`config.mk`:
```
export PLATFORM = asap7
export DESIGN_NAME = axi4_lite_master
export DESIGN_NICKNAME = d
export VERILOG_FILES = /design/src/rtl/axi4_lite_defs.sv /design/src/rtl/dff_async_rst_n.sv /design/src/rtl/axi4_lite_master.sv
export SDC_FILE = /design/constraint.sdc
export NUM_CORES = 1
export LEC_CHECK = 0
export BUFFER_PORTS_ARGS = -buffer_cell BUFx2_ASAP7_75t_R
export CORE_AREA = 1.2 1.2 13 10.3
export CORNER = TC
export DETAILED_ROUTE_END_ITERATION = 6
export DIE_AREA = 0 0 14.2 11.5
export MAX_ROUTING_LAYER = M5
export PLACE_DENSITY = 0.89
export SYNTH_ARGS = -nofsm -noshare
export SYNTH_HDL_FRONTEND = slang
export SYNTH_SLANG_ARGS = --single-unit
```
`constraint.sdc`:
```
# times in ps, capacitances in fF
create_clock -name i_clock -period 379 [get_ports i_clock]
set_input_delay 56.85 -clock i_clock [delete_from_list [all_inputs] [get_ports i_clock]]
set_output_delay 56.85 -clock i_clock [all_outputs]
set_load 0.5 [all_outputs]
```
`src/rtl/axi4_lite_defs.sv`:
```
// Shared AXI4-Lite definitions: response codes and the master FSM state set.
package axi4_lite_defs;

  localparam logic [1:0] RESP_OKAY   = 2'b00;
  localparam logic [1:0] RESP_EXOKAY = 2'b01;
  localparam logic [1:0] RESP_SLVERR = 2'b10;
  localparam logic [1:0] RESP_DECERR = 2'b11;

  typedef enum logic [2:0] {
    ST_IDLE,
    ST_WRITE,
    ST_WRITE_RESP,
    ST_READ_ADDR,
    ST_READ_DATA,
    ST_RESP
  } state_e;

endpackage

```
`src/rtl/dff_async_rst_n.sv`:
```
// Enable-capture register with asynchronous active-low reset.
// Ports:
//   clk_i   clock
//   rst_ni  asynchronous active-low reset, loads RESET_VALUE
//   en_i    load enable
//   d_i     next value
//   q_o     registered value
module dff_async_rst_n #(
  parameter int unsigned          WIDTH       = 1,
  parameter logic [WIDTH-1:0]     RESET_VALUE = '0
) (
  input  logic             clk_i,
  input  logic             rst_ni,
  input  logic             en_i,
  input  logic [WIDTH-1:0] d_i,
  output logic [WIDTH-1:0] q_o
);

  always_ff @(posedge clk_i or negedge rst_ni) begin
    if (!rst_ni) begin
      q_o <= RESET_VALUE;
    end else if (en_i) begin
      q_o <= d_i;
    end
  end

endmodule

```
`src/rtl/axi4_lite_master.sv`:
```
// Single-outstanding AXI4-Lite initiator. Converts a command/response
// handshake into one AXI4-Lite write (AW+W issued together, then B) or
// read (AR, then R) at a time. All AXI and response outputs are registered.
// Ports:
//   i_clock, i_aresetn                 clock, async active-low reset
//   i_cmd_* / o_cmd_ready              command request (accepted in IDLE)
//   o_rsp_* / i_rsp_ready              response, held until consumed
//   o_aw*/i_awready, o_w*/i_wready     write address / write data channels
//   i_b*/o_bready                      write response channel
//   o_ar*/i_arready, i_r*/o_rready     read address / read data channels
module axi4_lite_master
  import axi4_lite_defs::*;
#(
  parameter int unsigned ADDR_WIDTH = 4,
  parameter int unsigned DATA_WIDTH = 32,
  parameter logic [2:0]  PROT       = 3'b000
) (
  input  logic                    i_clock,
  input  logic                    i_aresetn,
  // command
  input  logic                    i_cmd_valid,
  output logic                    o_cmd_ready,
  input  logic                    i_cmd_write,
  input  logic [ADDR_WIDTH-1:0]   i_cmd_addr,
  input  logic [DATA_WIDTH-1:0]   i_cmd_wdata,
  input  logic [DATA_WIDTH/8-1:0] i_cmd_wstrb,
  // response
  output logic                    o_rsp_valid,
  input  logic                    i_rsp_ready,
  output logic                    o_rsp_write,
  output logic [DATA_WIDTH-1:0]   o_rsp_rdata,
  output logic [1:0]              o_rsp_resp,
  // AW
  output logic [ADDR_WIDTH-1:0]   o_awaddr,
  output logic [2:0]              o_awprot,
  output logic                    o_awvalid,
  input  logic                    i_awready,
  // W
  output logic [DATA_WIDTH-1:0]   o_wdata,
  output logic [DATA_WIDTH/8-1:0] o_wstrb,
  output logic                    o_wvalid,
  input  logic                    i_wready,
  // B
  input  logic [1:0]              i_bresp,
  input  logic                    i_bvalid,
  output logic                    o_bready,
  // AR
  output logic [ADDR_WIDTH-1:0]   o_araddr,
  output logic [2:0]              o_arprot,
  output logic                    o_arvalid,
  input  logic                    i_arready,
  // R
  input  logic [DATA_WIDTH-1:0]   i_rdata,
  input  logic [1:0]              i_rresp,
  input  logic                    i_rvalid,
  output logic                    o_rready
);

  localparam int unsigned STRB_WIDTH = DATA_WIDTH / 8;

  state_e state_q, state_d;

  logic awvalid_q, awvalid_d;
  logic wvalid_q, wvalid_d;
  logic arvalid_q, arvalid_d;
  logic bready_q, bready_d;
  logic rready_q, rready_d;
  logic rsp_valid_q, rsp_valid_d;
  logic cmd_ready_q, cmd_ready_d;
  logic aw_done_q, aw_done_d;
  logic w_done_q, w_done_d;

  logic                  cmd_capture;
  logic                  rsp_capture;
  logic [ADDR_WIDTH-1:0] addr_aligned;
  logic                  rsp_write_d;
  logic [DATA_WIDTH-1:0] rsp_rdata_d;
  logic [1:0]            rsp_resp_d;

  logic aw_hs, w_hs, ar_hs, b_hs, r_hs;

  assign aw_hs = awvalid_q & i_awready;
  assign w_hs  = wvalid_q  & i_wready;
  assign ar_hs = arvalid_q & i_arready;
  assign b_hs  = bready_q  & i_bvalid;
  assign r_hs  = rready_q  & i_rvalid;

  // Word-align the command address; the whole port is read so no bit is left dangling.
  always_comb begin
    addr_aligned      = i_cmd_addr;
    addr_aligned[1:0] = 2'b00;
  end

  always_comb begin
    state_d     = state_q;
    awvalid_d   = awvalid_q;
    wvalid_d    = wvalid_q;
    arvalid_d   = arvalid_q;
    bready_d    = bready_q;
    rready_d    = rready_q;
    rsp_valid_d = rsp_valid_q;
    aw_done_d   = aw_done_q;
    w_done_d    = w_done_q;
    cmd_capture = 1'b0;
    rsp_capture = 1'b0;
    rsp_write_d = 1'b0;
    rsp_rdata_d = '0;
    rsp_resp_d  = RESP_OKAY;

    unique case (state_q)
      ST_IDLE: begin
        if (i_cmd_valid) begin
          cmd_capture = 1'b1;
          aw_done_d   = 1'b0;
          w_done_d    = 1'b0;
          if (i_cmd_write) begin
            state_d   = ST_WRITE;
            awvalid_d = 1'b1;
            wvalid_d  = 1'b1;
          end else begin
            state_d   = ST_READ_ADDR;
            arvalid_d = 1'b1;
          end
        end
      end

      // Each channel drops its valid on its own handshake; the flags let the
      // two handshakes land in either order or in the same cycle.
      ST_WRITE: begin
        if (aw_hs) begin
          awvalid_d = 1'b0;
          aw_done_d = 1'b1;
        end
        if (w_hs) begin
          wvalid_d = 1'b0;
          w_done_d = 1'b1;
        end
        if (aw_done_d && w_done_d) begin
          state_d  = ST_WRITE_RESP;
          bready_d = 1'b1;
        end
      end

      ST_WRITE_RESP: begin
        if (b_hs) begin
          bready_d    = 1'b0;
          rsp_capture = 1'b1;
          rsp_write_d = 1'b1;
          rsp_resp_d  = i_bresp;
          rsp_valid_d = 1'b1;
          state_d     = ST_RESP;
        end
      end

      ST_READ_ADDR: begin
        if (ar_hs) begin
          arvalid_d = 1'b0;
          rready_d  = 1'b1;
          state_d   = ST_READ_DATA;
        end
      end

      ST_READ_DATA: begin
        if (r_hs) begin
          rready_d    = 1'b0;
          rsp_capture = 1'b1;
          rsp_write_d = 1'b0;
          rsp_rdata_d = i_rdata;
          rsp_resp_d  = i_rresp;
          rsp_valid_d = 1'b1;
          state_d     = ST_RESP;
        end
      end

      ST_RESP: begin
        if (i_rsp_ready) begin
          rsp_valid_d = 1'b0;
          state_d     = ST_IDLE;
        end
      end

      default: begin
        state_d = ST_IDLE;
      end
    endcase

    // Registered copy of "next state is IDLE" so o_cmd_ready is a flop output.
    cmd_ready_d = (state_d == ST_IDLE);
  end

  always_ff @(posedge i_clock or negedge i_aresetn) begin
    if (!i_aresetn) begin
      state_q     <= ST_IDLE;
      awvalid_q   <= 1'b0;
      wvalid_q    <= 1'b0;
      arvalid_q   <= 1'b0;
      bready_q    <= 1'b0;
      rready_q    <= 1'b0;
      rsp_valid_q <= 1'b0;
      cmd_ready_q <= 1'b1;
      aw_done_q   <= 1'b0;
      w_done_q    <= 1'b0;
    end else begin
      state_q     <= state_d;
      awvalid_q   <= awvalid_d;
      wvalid_q    <= wvalid_d;
      arvalid_q   <= arvalid_d;
      bready_q    <= bready_d;
      rready_q    <= rready_d;
      rsp_valid_q <= rsp_valid_d;
      cmd_ready_q <= cmd_ready_d;
      aw_done_q   <= aw_done_d;
      w_done_q    <= w_done_d;
    end
  end

  logic [ADDR_WIDTH-1:0] addr_q;
  logic [DATA_WIDTH-1:0] wdata_q;
  logic [STRB_WIDTH-1:0] wstrb_q;
  logic                  rsp_write_q;
  logic [DATA_WIDTH-1:0] rsp_rdata_q;
  logic [1:0]            rsp_resp_q;

  dff_async_rst_n #(.WIDTH(ADDR_WIDTH)) u_addr_q (
    .clk_i (i_clock), .rst_ni(i_aresetn), .en_i(cmd_capture),
    .d_i   (addr_aligned), .q_o(addr_q)
  );

  dff_async_rst_n #(.WIDTH(DATA_WIDTH)) u_wdata_q (
    .clk_i (i_clock), .rst_ni(i_aresetn), .en_i(cmd_capture),
    .d_i   (i_cmd_wdata), .q_o(wdata_q)
  );

  dff_async_rst_n #(.WIDTH(STRB_WIDTH)) u_wstrb_q (
    .clk_i (i_clock), .rst_ni(i_aresetn), .en_i(cmd_capture),
    .d_i   (i_cmd_wstrb), .q_o(wstrb_q)
  );

  dff_async_rst_n #(.WIDTH(1)) u_rsp_write_q (
    .clk_i (i_clock), .rst_ni(i_aresetn), .en_i(rsp_capture),
    .d_i   (rsp_write_d), .q_o(rsp_write_q)
  );

  dff_async_rst_n #(.WIDTH(DATA_WIDTH)) u_rsp_rdata_q (
    .clk_i (i_clock), .rst_ni(i_aresetn), .en_i(rsp_capture),
    .d_i   (rsp_rdata_d), .q_o(rsp_rdata_q)
  );

  dff_async_rst_n #(.WIDTH(2)) u_rsp_resp_q (
    .clk_i (i_clock), .rst_ni(i_aresetn), .en_i(rsp_capture),
    .d_i   (rsp_resp_d), .q_o(rsp_resp_q)
  );

  assign o_cmd_ready = cmd_ready_q;
  assign o_rsp_valid = rsp_valid_q;
  assign o_rsp_write = rsp_write_q;
  assign o_rsp_rdata = rsp_rdata_q;
  assign o_rsp_resp  = rsp_resp_q;

  assign o_awaddr  = addr_q;
  assign o_awprot  = PROT;
  assign o_awvalid = awvalid_q;
  assign o_wdata   = wdata_q;
  assign o_wstrb   = wstrb_q;
  assign o_wvalid  = wvalid_q;
  assign o_bready  = bready_q;
  assign o_araddr  = addr_q;
  assign o_arprot  = PROT;
  assign o_arvalid = arvalid_q;
  assign o_rready  = rready_q;

endmodule

```
==> flow_metrics.py, run 1 <==
metrics = {
    "cells_and_area": {
        "final_layout_size_suffix_gt1_frac": 0.3981,
        "final_cell_mix": "167 x BUFx2, 88 x INVx1, 85 x DFFASRHQNx1, 85 x TIEHIx1, 44 x AO21x1",
        "final_cells": 689,
        "syn_to_final_growth_pct": 32.72,
        "final_common_cell": "BUFx2",
        "antenna_cells": 0,
        "finalNetCount": 704,
    },
    "power_and_ir_drop": {
        "pwr-share-comb": 0.439,
        "pwr-share-seq": 0.409,
        "leakage_nw": 48.81,
        "peakVddDrop_mv": 3.520,
        "pwr_density_cell_nw_per_um2": 15380,
        "power_switching_mw": 0.3758,
        "p_int_mw": 0.7527,
        "p_sw_frac": 0.3330,
        "clockPowerShare": 0.151,
    },
    "worst_setup_path": {
        "startpoint_type": "flip-flop",
        "cp_top_family": "simple AND/OR/NAND/NOR gates",
        "worstSetupPathDepth": 4,
        "timing.reg2reg.setup_slack_ps": 71,
        "cp-startpoint": "state_q[2]$_DFF_PN0_",
        "worstPathMaxFanout": 18,
        "crit_required_ps": 425,
        "path_buf_inv": 1,
        "r2r_end": "u_wdata_q.q_o[17]$_DFFE_PN0P_",
        "reg2reg_depth": 4,
        "critPathSlowestCell": "DFFASRHQNx1",
        "endpoint_kind": "flip-flop",
        "crit_type": "reg2reg",
        "endpoint": "u_wdata_q.q_o[17]$_DFFE_PN0P_",
        "arrival_ps": 354,
        "r2r_start": "state_q[2]$_DFF_PN0_",
        "cp_cell_sequence": "NAND2x1 -> OR3x1 -> BUFx3 -> AO21x1",
        "cpPeakStageDelay_ps": 99,
    },
    "floorplan": {
        "core_um2": 104.4,
        "dieWidth_um": 14.20,
        "start_util": 0.5297,
        "ios": 178,
        "die_h_um": 11.50,
        "rows": 33,
        "die_area_um2": 163.3,
    },
    "grt": {
        "grt_pass1_vias": 4255,
        "grt_max_degree": 43,
        "grtUsageTotal": 0.1248,
        "grt_pass1_wl_um": 2027,
        "grt_overflow": 0,
    },
    "worst_hold_path": {
        "hp-class": "in2reg",
        "hold_depth": 2,
    },
    "synthesis": {
        "synth_area_um2": 55.30,
        "synthCells": 371,
        "ys_warn_count": 1,
        "dominantRegCellSynth": "DFFASRHQNx1",
        "ys_ff_latch": 85,
        "synthArstFlopShare": 1.000,
        "synth.distinct_cells": 33,
        "yosysSeqAreaShare": 0.5827,
        "post_synth.cell_area_avg_um2": 0.1491,
    },
    "clock_tree": {
        "path_clk_slew_ps": 24,
        "cts_tree": "built",
        "clkLatencyLatePin_ps": 63,
        "cts_max_level": 3,
        "numCtsBuffers": 9,
        "cts_resized": 0,
        "hold_buffers": 1,
        "cts_sinks": 85,
        "cts_buffer_depth": 2,
        "ctsRootBufferMaster": "BUFx4",
        "cts_setup_buffers": 0,
    },
    "sta": {
        "fin_skew_ps": 3.529,
        "tightest_slew_ps": 124.4,
        "period_share": 0.8137,
        "setup_viol": 0,
        "final_hold_viol_count": 0,
        "max_slew_margin": 0.6114,
        "clock.fmax_ghz": 3.243,
        "period_minus_slack_ps": 308.4,
        "rsz0062_at_grt": "false",
        "fin_setup_tns_ps": 0,
        "slew_violations": 0,
    },
    "routing": {
        "drt-total-wl_um": 1265,
        "ant_nets": 0,
        "num_vias": 4319,
        "wl_per_cell_um": 1.836,
        "first_pass_iters": 4,
        "drc": 0,
        "drt_iter0_drc": 139,
        "vias_per_cell": 6.269,
    },
    "flow_run": {
        "cap_violations": 0,
    },
    "placement": {
        "placedCellCount": 672,
        "io_buffers": 165,
        "dp_hpwl_um": 1000,
        "place.gp.congestion": 0.5522,
    },
    "outcome": {
        "outcome": "finished, final reports clean",
    },
}
layout make-up:
| cell class | count | area, µm² |
|---|---|---|
| clock buffers | 14 | 1.720 |
| flip-flops and latches | 85 | 32.22 |
| clock inverters | 2 | 0.1604 |
| tie cells | 95 | 4.155 |
| fillers | 531 | 31.01 |
| well taps | 66 | 1.925 |
| multi-input cells | 160 | 16.11 |
| inverters | 93 | 4.184 |
| repair buffers | 174 | 12.92 |
worst register-to-register path: stages (launching register included):
cell and delay (ps):
DFFASRHQNx1 99, NAND2x1 35, OR3x1 69, BUFx3 58, AO21x1 31
how the worst min path moves through the flow:
stage | from | to
floorplan | i_aresetn | o_cmd_ready$_DFF_PN1_
global placement | u_rsp_write_q.q_o$_DFFE_PN0P_ | u_rsp_write_q.q_o$_DFFE_PN0P_
detailed placement | u_rsp_write_q.q_o$_DFFE_PN0P_ | u_rsp_write_q.q_o$_DFFE_PN0P_
CTS | i_rdata[21] | u_rsp_rdata_q.q_o[21]$_DFFE_PN0P_
global route | i_rdata[16] | u_rsp_rdata_q.q_o[16]$_DFFE_PN0P_
finish | i_rdata[22] | u_rsp_rdata_q.q_o[22]$_DFFE_PN0P_
cells in the mapped netlist, types with 2 or more instances:
cell          n  share of area
OR4x1         2         0.0037
INVx1        88          0.070
OR3x1        10          0.016
AO32x1       34          0.072
AO21x1       44          0.070
AND4x1        3         0.0055
AOI22x1       2         0.0053
INVx2         3         0.0032
OR2x2         2         0.0032
AND2x2       38          0.060
BUFx3         7          0.011
BUFx6f        4          0.011
AND5x2        2          0.011
NAND2x1       4         0.0063
AOI21x1       2         0.0042
BUFx2        19          0.025
DFFASRHQNx1  85           0.58
OAI21x1       3         0.0063
OA21x2        5         0.0092
registers in the layout, summed over array words and instances (netlist names):
signal / count
o_cmd_ready: 1
o_bready: 1
o_awvalid: 1
u_wstrb_q.q_o: 4
u_addr_q.q_o: 2
aw_done_q: 1
u_rsp_resp_q.q_o: 2
u_rsp_rdata_q.q_o: 32
o_rsp_valid: 1
state_q: 3
u_wdata_q.q_o: 32
o_arvalid: 1
o_wvalid: 1
u_rsp_write_q.q_o: 1
w_done_q: 1
o_rready: 1
cells by family after synthesis:
kind of cell | after synthesis | synth area share
AND/OR/NAND/NOR | 67 | 0.1176
other | 2 | 0.001582
AO/OA/AOI/OAI | 93 | 0.1737
flip-flops | 85 | 0.5827
buffers and inverters | 124 | 0.1244
routing by layer:
| metal | global-route usage | vias to the layer above | wire (µm) |
|---|---|---|---|
| M4 | 0.02884 | 134 | 132 |
| M3 | 0.1869 | 386 | 603 |
| M1 | - | 1587 | - |
| M2 | 0.1960 | 2212 | 393 |
| M7 | - | - | 0 |
| M5 | 0.06214 | 0 | 135 |
| M6 | - | 0 | 0 |
power groups by stage:
stage / clock network, mW / logic [mW] / registers, mW
6_report: 0.171 / 0.496 / 0.462
5_1_grt: 0.180 / 0.526 / 0.468
4_1_cts: 0.173 / 0.499 / 0.462
3_5_place_dp: 0 / 0.496 / 0.470
3_3_place_gp: 0 / 0.488 / 0.468
2_1_floorplan: 0 / 0.346 / 0.455
through the flow:
stage	utilization	area [µm²]	setup WS, ps	hold WS, ps	power (mW)
global placement	0.6843	71.44	78.78	57.28	0.9557
global route	0.7030	73.40	59.78	10.80	1.174
finish	0.7030	73.40	70.63	14.14	1.129
detailed placement	0.6843	71.44	74.91	57.88	0.9664
CTS	0.7030	73.40	70.64	12.97	1.134
floorplan	-	59.37	126.4	30.18	0.8011
(Power assumes the default switching activity.)
==> run 2, diff against run 1 <==
--- a/config.mk
+++ b/config.mk
@@ -6,12 +6,12 @@
 export NUM_CORES = 1
 export LEC_CHECK = 0
 export BUFFER_PORTS_ARGS = -buffer_cell BUFx2_ASAP7_75t_R
-export CORE_AREA = 1.2 1.2 13 10.3
+export CORE_AREA = 1.2 1.2 13.5 10.7
 export CORNER = TC
 export DETAILED_ROUTE_END_ITERATION = 6
-export DIE_AREA = 0 0 14.2 11.5
+export DIE_AREA = 0 0 14.7 11.9
 export MAX_ROUTING_LAYER = M5
-export PLACE_DENSITY = 0.89
+export PLACE_DENSITY = 0.83
 export SYNTH_ARGS = -nofsm -noshare
 export SYNTH_HDL_FRONTEND = slang
 export SYNTH_SLANG_ARGS = --single-unit
==> constraint.sdc (replaced) <==
# times in ps, capacitances in fF
create_clock -name i_clock -period 295 [get_ports i_clock]
set_input_delay 44.25 -clock i_clock [delete_from_list [all_inputs] [get_ports i_clock]]
set_output_delay 44.25 -clock i_clock [all_outputs]
set_load 0.5 [all_outputs]
==> run 2 against run 1 <==
  * Clock power increased by 15%
  * Clock skew increased by 0.61 ps
  * First-iteration DRC count increased by 10%
  * Worst setup slack got worse by 53 ps
  * Sequential share of layout area decreased by 1.5 points
  * Via count increased by 2.6%
  * Flip-flop and latch count unchanged
  * Critical path depth decreased by 1
  * Final cell count increased by 5.1%
  * Core utilization decreased by 2.8 points
  * Global-route usage decreased by 0.80 points
  * Register-to-register slack got worse by 48 ps
  * Largest power group unchanged
==> flow_metrics.py, run 2 (synthesis gave the netlist of run 1 again) <==
metrics = {
    "outcome": {
        "outcome": "finished, final reports clean",
    },
    "clock_tree": {
        "ctsRootBufferMaster": "BUFx4",
        "clkLatencyLatePin_ps": 63,
        "cts_sinks": 85,
        "cts_buffer_depth": 2,
        "cts_max_level": 3,
        "cts_tree": "built",
        "numCtsBuffers": 9,
        "cts_setup_buffers": 0,
        "path_clk_slew_ps": 25,
    },
    "worst_setup_path": {
        "arrival_ps": 233,
        "crit_required_ps": 251,
        "crit_type": "reg2out",
        "timing.reg2reg.setup_slack_ps": 22,
        "reg2reg_depth": 5,
        "r2r_start": "state_q[1]$_DFF_PN0_",
        "startpoint_type": "flip-flop",
        "worstPathMaxFanout": 35,
        "endpoint_kind": "output pin",
        "r2r_end": "u_rsp_rdata_q.q_o[13]$_DFFE_PN0P_",
    },
    "floorplan": {
        "rows": 34,
        "ios": 178,
        "core_um2": 112.5,
        "die_h_um": 11.90,
        "start_util": 0.4915,
        "die_area_um2": 174.9,
        "dieWidth_um": 14.70,
    },
    "power_and_ir_drop": {
        "pwr_density_cell_nw_per_um2": 19110,
        "power_switching_mw": 0.4893,
        "p_sw_frac": 0.3369,
        "leakage_nw": 51.80,
        "clockPowerShare": 0.136,
        "p_int_mw": 0.9629,
        "pwr-share-seq": 0.405,
        "peakVddDrop_mv": 4.564,
        "pwr-share-comb": 0.459,
    },
    "sta": {
        "period_minus_slack_ps": 277.4,
        "clock.fmax_ghz": 3.605,
        "fin_setup_tns_ps": 0,
        "rsz0062_at_grt": "false",
        "slew_violations": 0,
        "fin_skew_ps": 4.134,
        "setup_viol": 0,
        "holdWs_ps": 3.147,
        "final_hold_viol_count": 0,
        "max_slew_margin": 0.5745,
        "period_share": 0.9403,
        "tightest_slew_ps": 136.2,
    },
    "worst_hold_path": {
        "hp-class": "in2reg",
        "hold_depth": 2,
        "hp-start": "i_rdata[12]",
        "hold_end": "u_rsp_rdata_q.q_o[12]$_DFFE_PN0P_",
    },
    "grt": {
        "grt_overflow": 0,
        "grt_max_degree": 41,
        "grt_pass1_wl_um": 1993,
        "grt_pass1_vias": 4196,
        "grtUsageTotal": 0.1168,
    },
    "cells_and_area": {
        "final_common_cell": "BUFx2",
        "antenna_cells": 0,
        "syn_to_final_growth_pct": 37.44,
        "final_cell_mix": "197 x BUFx2, 88 x INVx1, 85 x DFFASRHQNx1, 85 x TIEHIx1, 44 x AO21x1",
        "final_layout_size_suffix_gt1_frac": 0.4284,
        "finalNetCount": 738,
        "reg_top3": "u_rsp_rdata_q.q_o (32), u_wdata_q.q_o (32), u_wstrb_q.q_o (4)",
    },
    "routing": {
        "drt_iter0_drc": 153,
        "m4_length_um": 134,
        "first_pass_iters": 4,
        "drc": 0,
        "num_vias": 4431,
        "wl_m2_um": 412,
        "ant_nets": 0,
        "wl_m3_um": 645,
        "vias_per_cell": 6.120,
        "wl_per_cell_um": 1.840,
        "drt-total-wl_um": 1332,
    },
    "placement": {
        "place.gp.congestion": 0.5841,
        "dp_hpwl_um": 991.5,
        "io_buffers": 165,
    },
    "flow_run": {
        "cap_violations": 0,
    },
}
==> run 2: cell count changes in the layout (fill, tap and decap cells not counted) <==
cell,previous run,this run
BUFx6f,2,7
BUFx2,167,197
BUFx8,3,1
INVx3,2,3
BUFx3,6,5
==> run 2: how the worst max path moves through the flow <==
stage                              start                             to  slack [ps]
floorplan           state_q[1]$_DFF_PN0_          o_cmd_ready$_DFF_PN1_          42
global placement    state_q[0]$_DFF_PN0_  u_wdata_q.q_o[27]$_DFFE_PN0P_          35
detailed placement  state_q[0]$_DFF_PN0_   u_wdata_q.q_o[1]$_DFFE_PN0P_          30
CTS                 o_rready$_DFFE_PN0P_                       o_rready          17
global route        o_rready$_DFFE_PN0P_                       o_rready           7
finish              o_rready$_DFFE_PN0P_                       o_rready          18
==> run 2: stage by stage <==
stage | total power [mW] | area (µm²) | utilization | setup slack (ps) | std cells
after floorplan | 1.029 | 59.37 | - | 42.42 | 464
after global placement | 1.244 | 72.14 | 0.6411 | 34.76 | 678
after detailed placement | 1.256 | 72.14 | 0.6411 | 30.45 | 678
after CTS | 1.453 | 74.26 | 0.6599 | 17.25 | 700
after global routing | 1.514 | 76.01 | 0.6754 | 7.476 | 724
final | 1.452 | 76.01 | 0.6754 | 17.62 | 724
==> run 2: repair_timing <==
item                      in CTS  in global routing
resized for setup              0                  0
hold buffers                   7                 24
hold endpoints to repair       7                 24
==> run 2: power groups by stage <==
stage               combinational [mW]  clock [mW]  sequential [mW]
finish                           0.667       0.197            0.589
global route                     0.707       0.211            0.597
CTS                              0.662       0.202            0.589
detailed placement               0.657           0            0.599
global placement                 0.648           0            0.596
floorplan                        0.444           0            0.585
==> run 2: layer usage <==
layer	GRT usage	part of all wire	vias to the layer above
M4	0.02968	0.10	130
M3	0.1773	0.48	370
M6	-	0	0
M2	0.1805	0.31	2277
M7	-	0	-
M1	-	-	1654
M5	0.05512	0.11	0
==> run 2: layout make-up <==
class / count / area, µm²
clock buffers: 12 / 1.371
clock inverters: 3 / 0.2333
multi-input cells: 160 / 16.11
fillers: 591 / 36.52
well taps: 68 / 1.983
flip-flops and latches: 85 / 32.22
tie cells: 95 / 4.155
repair buffers: 208 / 15.75
inverters: 93 / 4.184
==> run 2: critical path: stages (launching register included) <==
cell         delay, ps
DFFASRHQNx1         72
INVx2               15
BUFx3               45
BUFx2               33
==> run 3, diff against run 2 <==
--- a/config.mk
+++ b/config.mk
@@ -5,13 +5,15 @@
 export SDC_FILE = /design/constraint.sdc
 export NUM_CORES = 1
 export LEC_CHECK = 0
+export ABC_AREA = 1
 export BUFFER_PORTS_ARGS = -buffer_cell BUFx2_ASAP7_75t_R
-export CORE_AREA = 1.2 1.2 13.5 10.7
+export CORE_AREA = 1.2 1.2 13.7 10.8
 export CORNER = TC
 export DETAILED_ROUTE_END_ITERATION = 6
-export DIE_AREA = 0 0 14.7 11.9
+export DIE_AREA = 0 0 14.9 12
 export MAX_ROUTING_LAYER = M5
-export PLACE_DENSITY = 0.83
+export PLACE_DENSITY = 0.82
+export REMOVE_ABC_BUFFERS = 1
 export SYNTH_ARGS = -nofsm -noshare
 export SYNTH_HDL_FRONTEND = slang
 export SYNTH_SLANG_ARGS = --single-unit
==> constraint.sdc (replaced) <==
# times in ps, capacitances in fF
create_clock -name i_clock -period 295 [get_ports i_clock]
set_input_delay 44.25 -clock i_clock [delete_from_list [all_inputs] [get_ports i_clock]]
set_output_delay 44.25 -clock i_clock [all_outputs]
set_load 1 [all_outputs]
==> run 3 against run 2 <==
  * Sequential share of layout area fell by 2.4 points
  * Die area rose by 2.2%
  * Total power rose by 14%
  * Flip-flop and latch count did not move
  * Area after synthesis rose by 2.7%
  * Clock power rose by 7%
  * Critical path type is now reg2reg
  * Highest routed layer unchanged
==> flow_metrics.py, run 3 <==
metrics = {
    "outcome": {
        "outcome": "finished, final reports clean",
    },
    "cells_and_area": {
        "final_cell_mix": "237 x BUFx2, 85 x INVx1, 85 x DFFASRHQNx1, 85 x TIEHIx1, 47 x NOR2x1",
        "final_common_cell": "BUFx2",
        "multi_input_area_um2": 18.06,
        "finalNetCount": 775,
        "finish.utilization": 0.6870,
        "nFillCells": 522,
        "antenna_cells": 0,
        "syn_to_final_growth_pct": 41.94,
        "reg_top3": "u_rsp_rdata_q.q_o (32), u_wdata_q.q_o (32), u_wstrb_q.q_o (4)",
        "final_layout_size_suffix_gt1_frac": 0.4430,
        "seq_area_um2": 32.22,
    },
    "worst_setup_path": {
        "arrival_ps": 316,
        "crit_required_ps": 340,
        "cp_cell_sequence": "BUFx3 -> INVx3 -> NOR3x2 -> BUFx6f -> NOR2x1 -> AO21x1",
        "r2r_end": "u_wdata_q.q_o[18]$_DFFE_PN0P_",
        "endpoint_kind": "flip-flop",
        "reg2reg_depth": 6,
        "worstPathMaxFanout": 37,
        "r2r_start": "state_q[0]$_DFF_PN0_",
        "cpPeakStageDelay_ps": 91,
        "crit_type": "reg2reg",
        "timing.reg2reg.setup_slack_ps": 25,
        "startpoint_type": "flip-flop",
        "critPathSlowestCell": "DFFASRHQNx1",
    },
    "clock_tree": {
        "clkLatencyLatePin_ps": 63,
        "path_clk_slew_ps": 24,
        "cts_setup_buffers": 0,
        "cts_sinks": 85,
        "cts_max_level": 3,
        "cts_tree": "built",
        "cts_buffer_depth": 2,
        "numCtsBuffers": 9,
        "ctsRootBufferMaster": "BUFx4",
    },
    "routing": {
        "wl_per_cell_um": 1.756,
        "ant_nets": 0,
        "first_pass_iters": 3,
        "drt_iter0_drc": 133,
        "vias_per_cell": 5.725,
        "num_vias": 4368,
        "drt-total-wl_um": 1340,
        "drc": 0,
    },
    "flow_run": {
        "cap_violations": 0,
    },
    "synthesis": {
        "yosysTopAreaCell": "DFFASRHQNx1",
        "synth.distinct_cells": 26,
        "dominantRegCellSynth": "DFFASRHQNx1",
        "synth_comb_area_leader": "compound AO/OA/AOI/OAI gates",
        "synthCells": 367,
        "synth-adder-area-share": 0,
        "ys_warn_count": 1,
        "synth_common_cells": "85 x DFFASRHQNx1, 85 x INVx1, 47 x NOR2x1",
        "ys_ff_latch": 85,
        "yosysSeqAreaShare": 0.5672,
        "synth_top_area_frac": 0.5672,
        "synthArstFlopShare": 1.000,
        "synthSimpleGateAreaFrac": 0.1409,
        "post_synth.cell_area_avg_um2": 0.1548,
        "synth_area_um2": 56.80,
        "synth-compound-area-share": 0.1771,
        "synth.area.top_cells": "DFFASRHQNx1 57%, AO22x2 7.4%, NOR2x1 7.2%",
        "synth_xor_area_frac": 0,
    },
    "sta": {
        "clock.fmax_ghz": 3.698,
        "final_hold_viol_count": 0,
        "fin_skew_ps": 4.027,
        "setup_viol": 0,
        "holdWs_ps": 4.252,
        "max_slew_margin": 0.6397,
        "rsz0062_at_grt": "false",
        "period_share": 0.9166,
        "tightest_slew_ps": 115.3,
        "fin_ws_ps": 24.61,
        "period_minus_slack_ps": 270.4,
        "slew_violations": 0,
    },
    "worst_hold_path": {
        "hold_depth": 3,
        "hold_end": "o_awvalid$_DFFE_PN0P_",
        "hp-start": "i_awready",
        "hp-class": "in2reg",
    },
    "floorplan": {
        "core_um2": 117.4,
        "die_area_um2": 178.8,
        "rows": 35,
        "start_util": 0.4840,
        "die_h_um": 12,
        "ios": 178,
        "dieWidth_um": 14.90,
    },
    "power_and_ir_drop": {
        "total_power_mw": 1.663,
        "leakage_nw": 53.12,
        "pwr_density_cell_nw_per_um2": 20620,
        "peakVddDrop_mv": 5.037,
    },
    "placement": {
        "place.gp.congestion": 0.5835,
        "post-place-ws_ps": 28.54,
        "dp_hpwl_um": 995.8,
        "io_buffers": 165,
    },
    "grt": {
        "grt_pass1_wl_um": 2180,
        "grt_pass1_vias": 4314,
        "grtUsageTotal": 0.1226,
        "grt_max_degree": 42,
        "grt_overflow": 0,
    },
}
-- run 3: cell count changes after synthesis, moves of 5 or more --
cell     before  now
NAND2x1       4    9
AO22x2        0   29
NOR2x1        1   47
NAND3x1       0    5
AND2x2       38    1
BUFx3         7    2
AO22x1        0    5
AO32x1       34    0
OR3x1        10    0
-- run 3: repair_timing --
item,in CTS,in global routing
gates resized for setup,0,0
hold buffers,70,1
endpoints found under the hold margin,91,1
-- run 3: through the flow --
stage               instances  cell area, µm²  setup TNS (ps)
floorplan                 433           58.50           -2509
global placement          677           73.70               0
detailed placement        677           73.70               0
CTS                       762           80.55               0
global route              763           80.63               0
finish                    763           80.63               0
-- run 3: layout make-up --
class,count,share of cell area
tie,95,0.05154
inverter,90,0.05027
timing repair buffer,245,0.2275
clock buffer,13,0.01953
multi-input combinational,163,0.2241
clock inverter,2,0.002170
tap,70,0.02532
sequential,85,0.3996
-- run 3: cells by family after synthesis --
family                 count (synthesis)
other                                  2
AO/OA/AOI/OAI                         90
buffers and inverters                117
AND/OR/NAND/NOR                       73
flip-flops                            85
-- run 3: how the worst max path moves through the flow --
stage                               startpoint                             to  slack (ps)  cells past startpoint
final                     state_q[0]$_DFF_PN0_  u_wdata_q.q_o[18]$_DFFE_PN0P_          25                      6
after CTS                 state_q[0]$_DFF_PN0_   u_wdata_q.q_o[9]$_DFFE_PN0P_          27                      6
after detailed placement  state_q[0]$_DFF_PN0_           o_wvalid$_DFFE_PN0P_          29                      7
after floorplan           state_q[2]$_DFF_PN0_          o_awvalid$_DFFE_PN0P_         -73                      5
after global routing      state_q[0]$_DFF_PN0_  u_wdata_q.q_o[11]$_DFFE_PN0P_          12                      6
after global placement    state_q[0]$_DFF_PN0_           o_wvalid$_DFFE_PN0P_          34                      7
-- run 3: power breakdown --
part | internal, mW | switching [mW]
Sequential | 0.564 | 0.105
Clock | 0.101 | 0.110
Combinational | 0.396 | 0.387
Total | 1.06 | 0.602
-- run 3: per-layer routing --
| layer | vias to the layer above | routed length, µm | track usage |
|---|---|---|---|
| M1 | 1665 | - | - |
| M2 | 2231 | 479 | 0.2183 |
| M3 | 396 | 579 | 0.1693 |
| M4 | 76 | 227 | 0.05052 |
| M5 | 0 | 53 | 0.02738 |
| M6 | 0 | 0 | - |
| M7 | - | 0 | - |
-- run 3: critical path, delay by kind of cell (launching register included) --
family | cells | cell delay, ps
flops | 1 | 91
buf+inv | 3 | 91
simple gates | 2 | 43
compound gates | 1 | 19
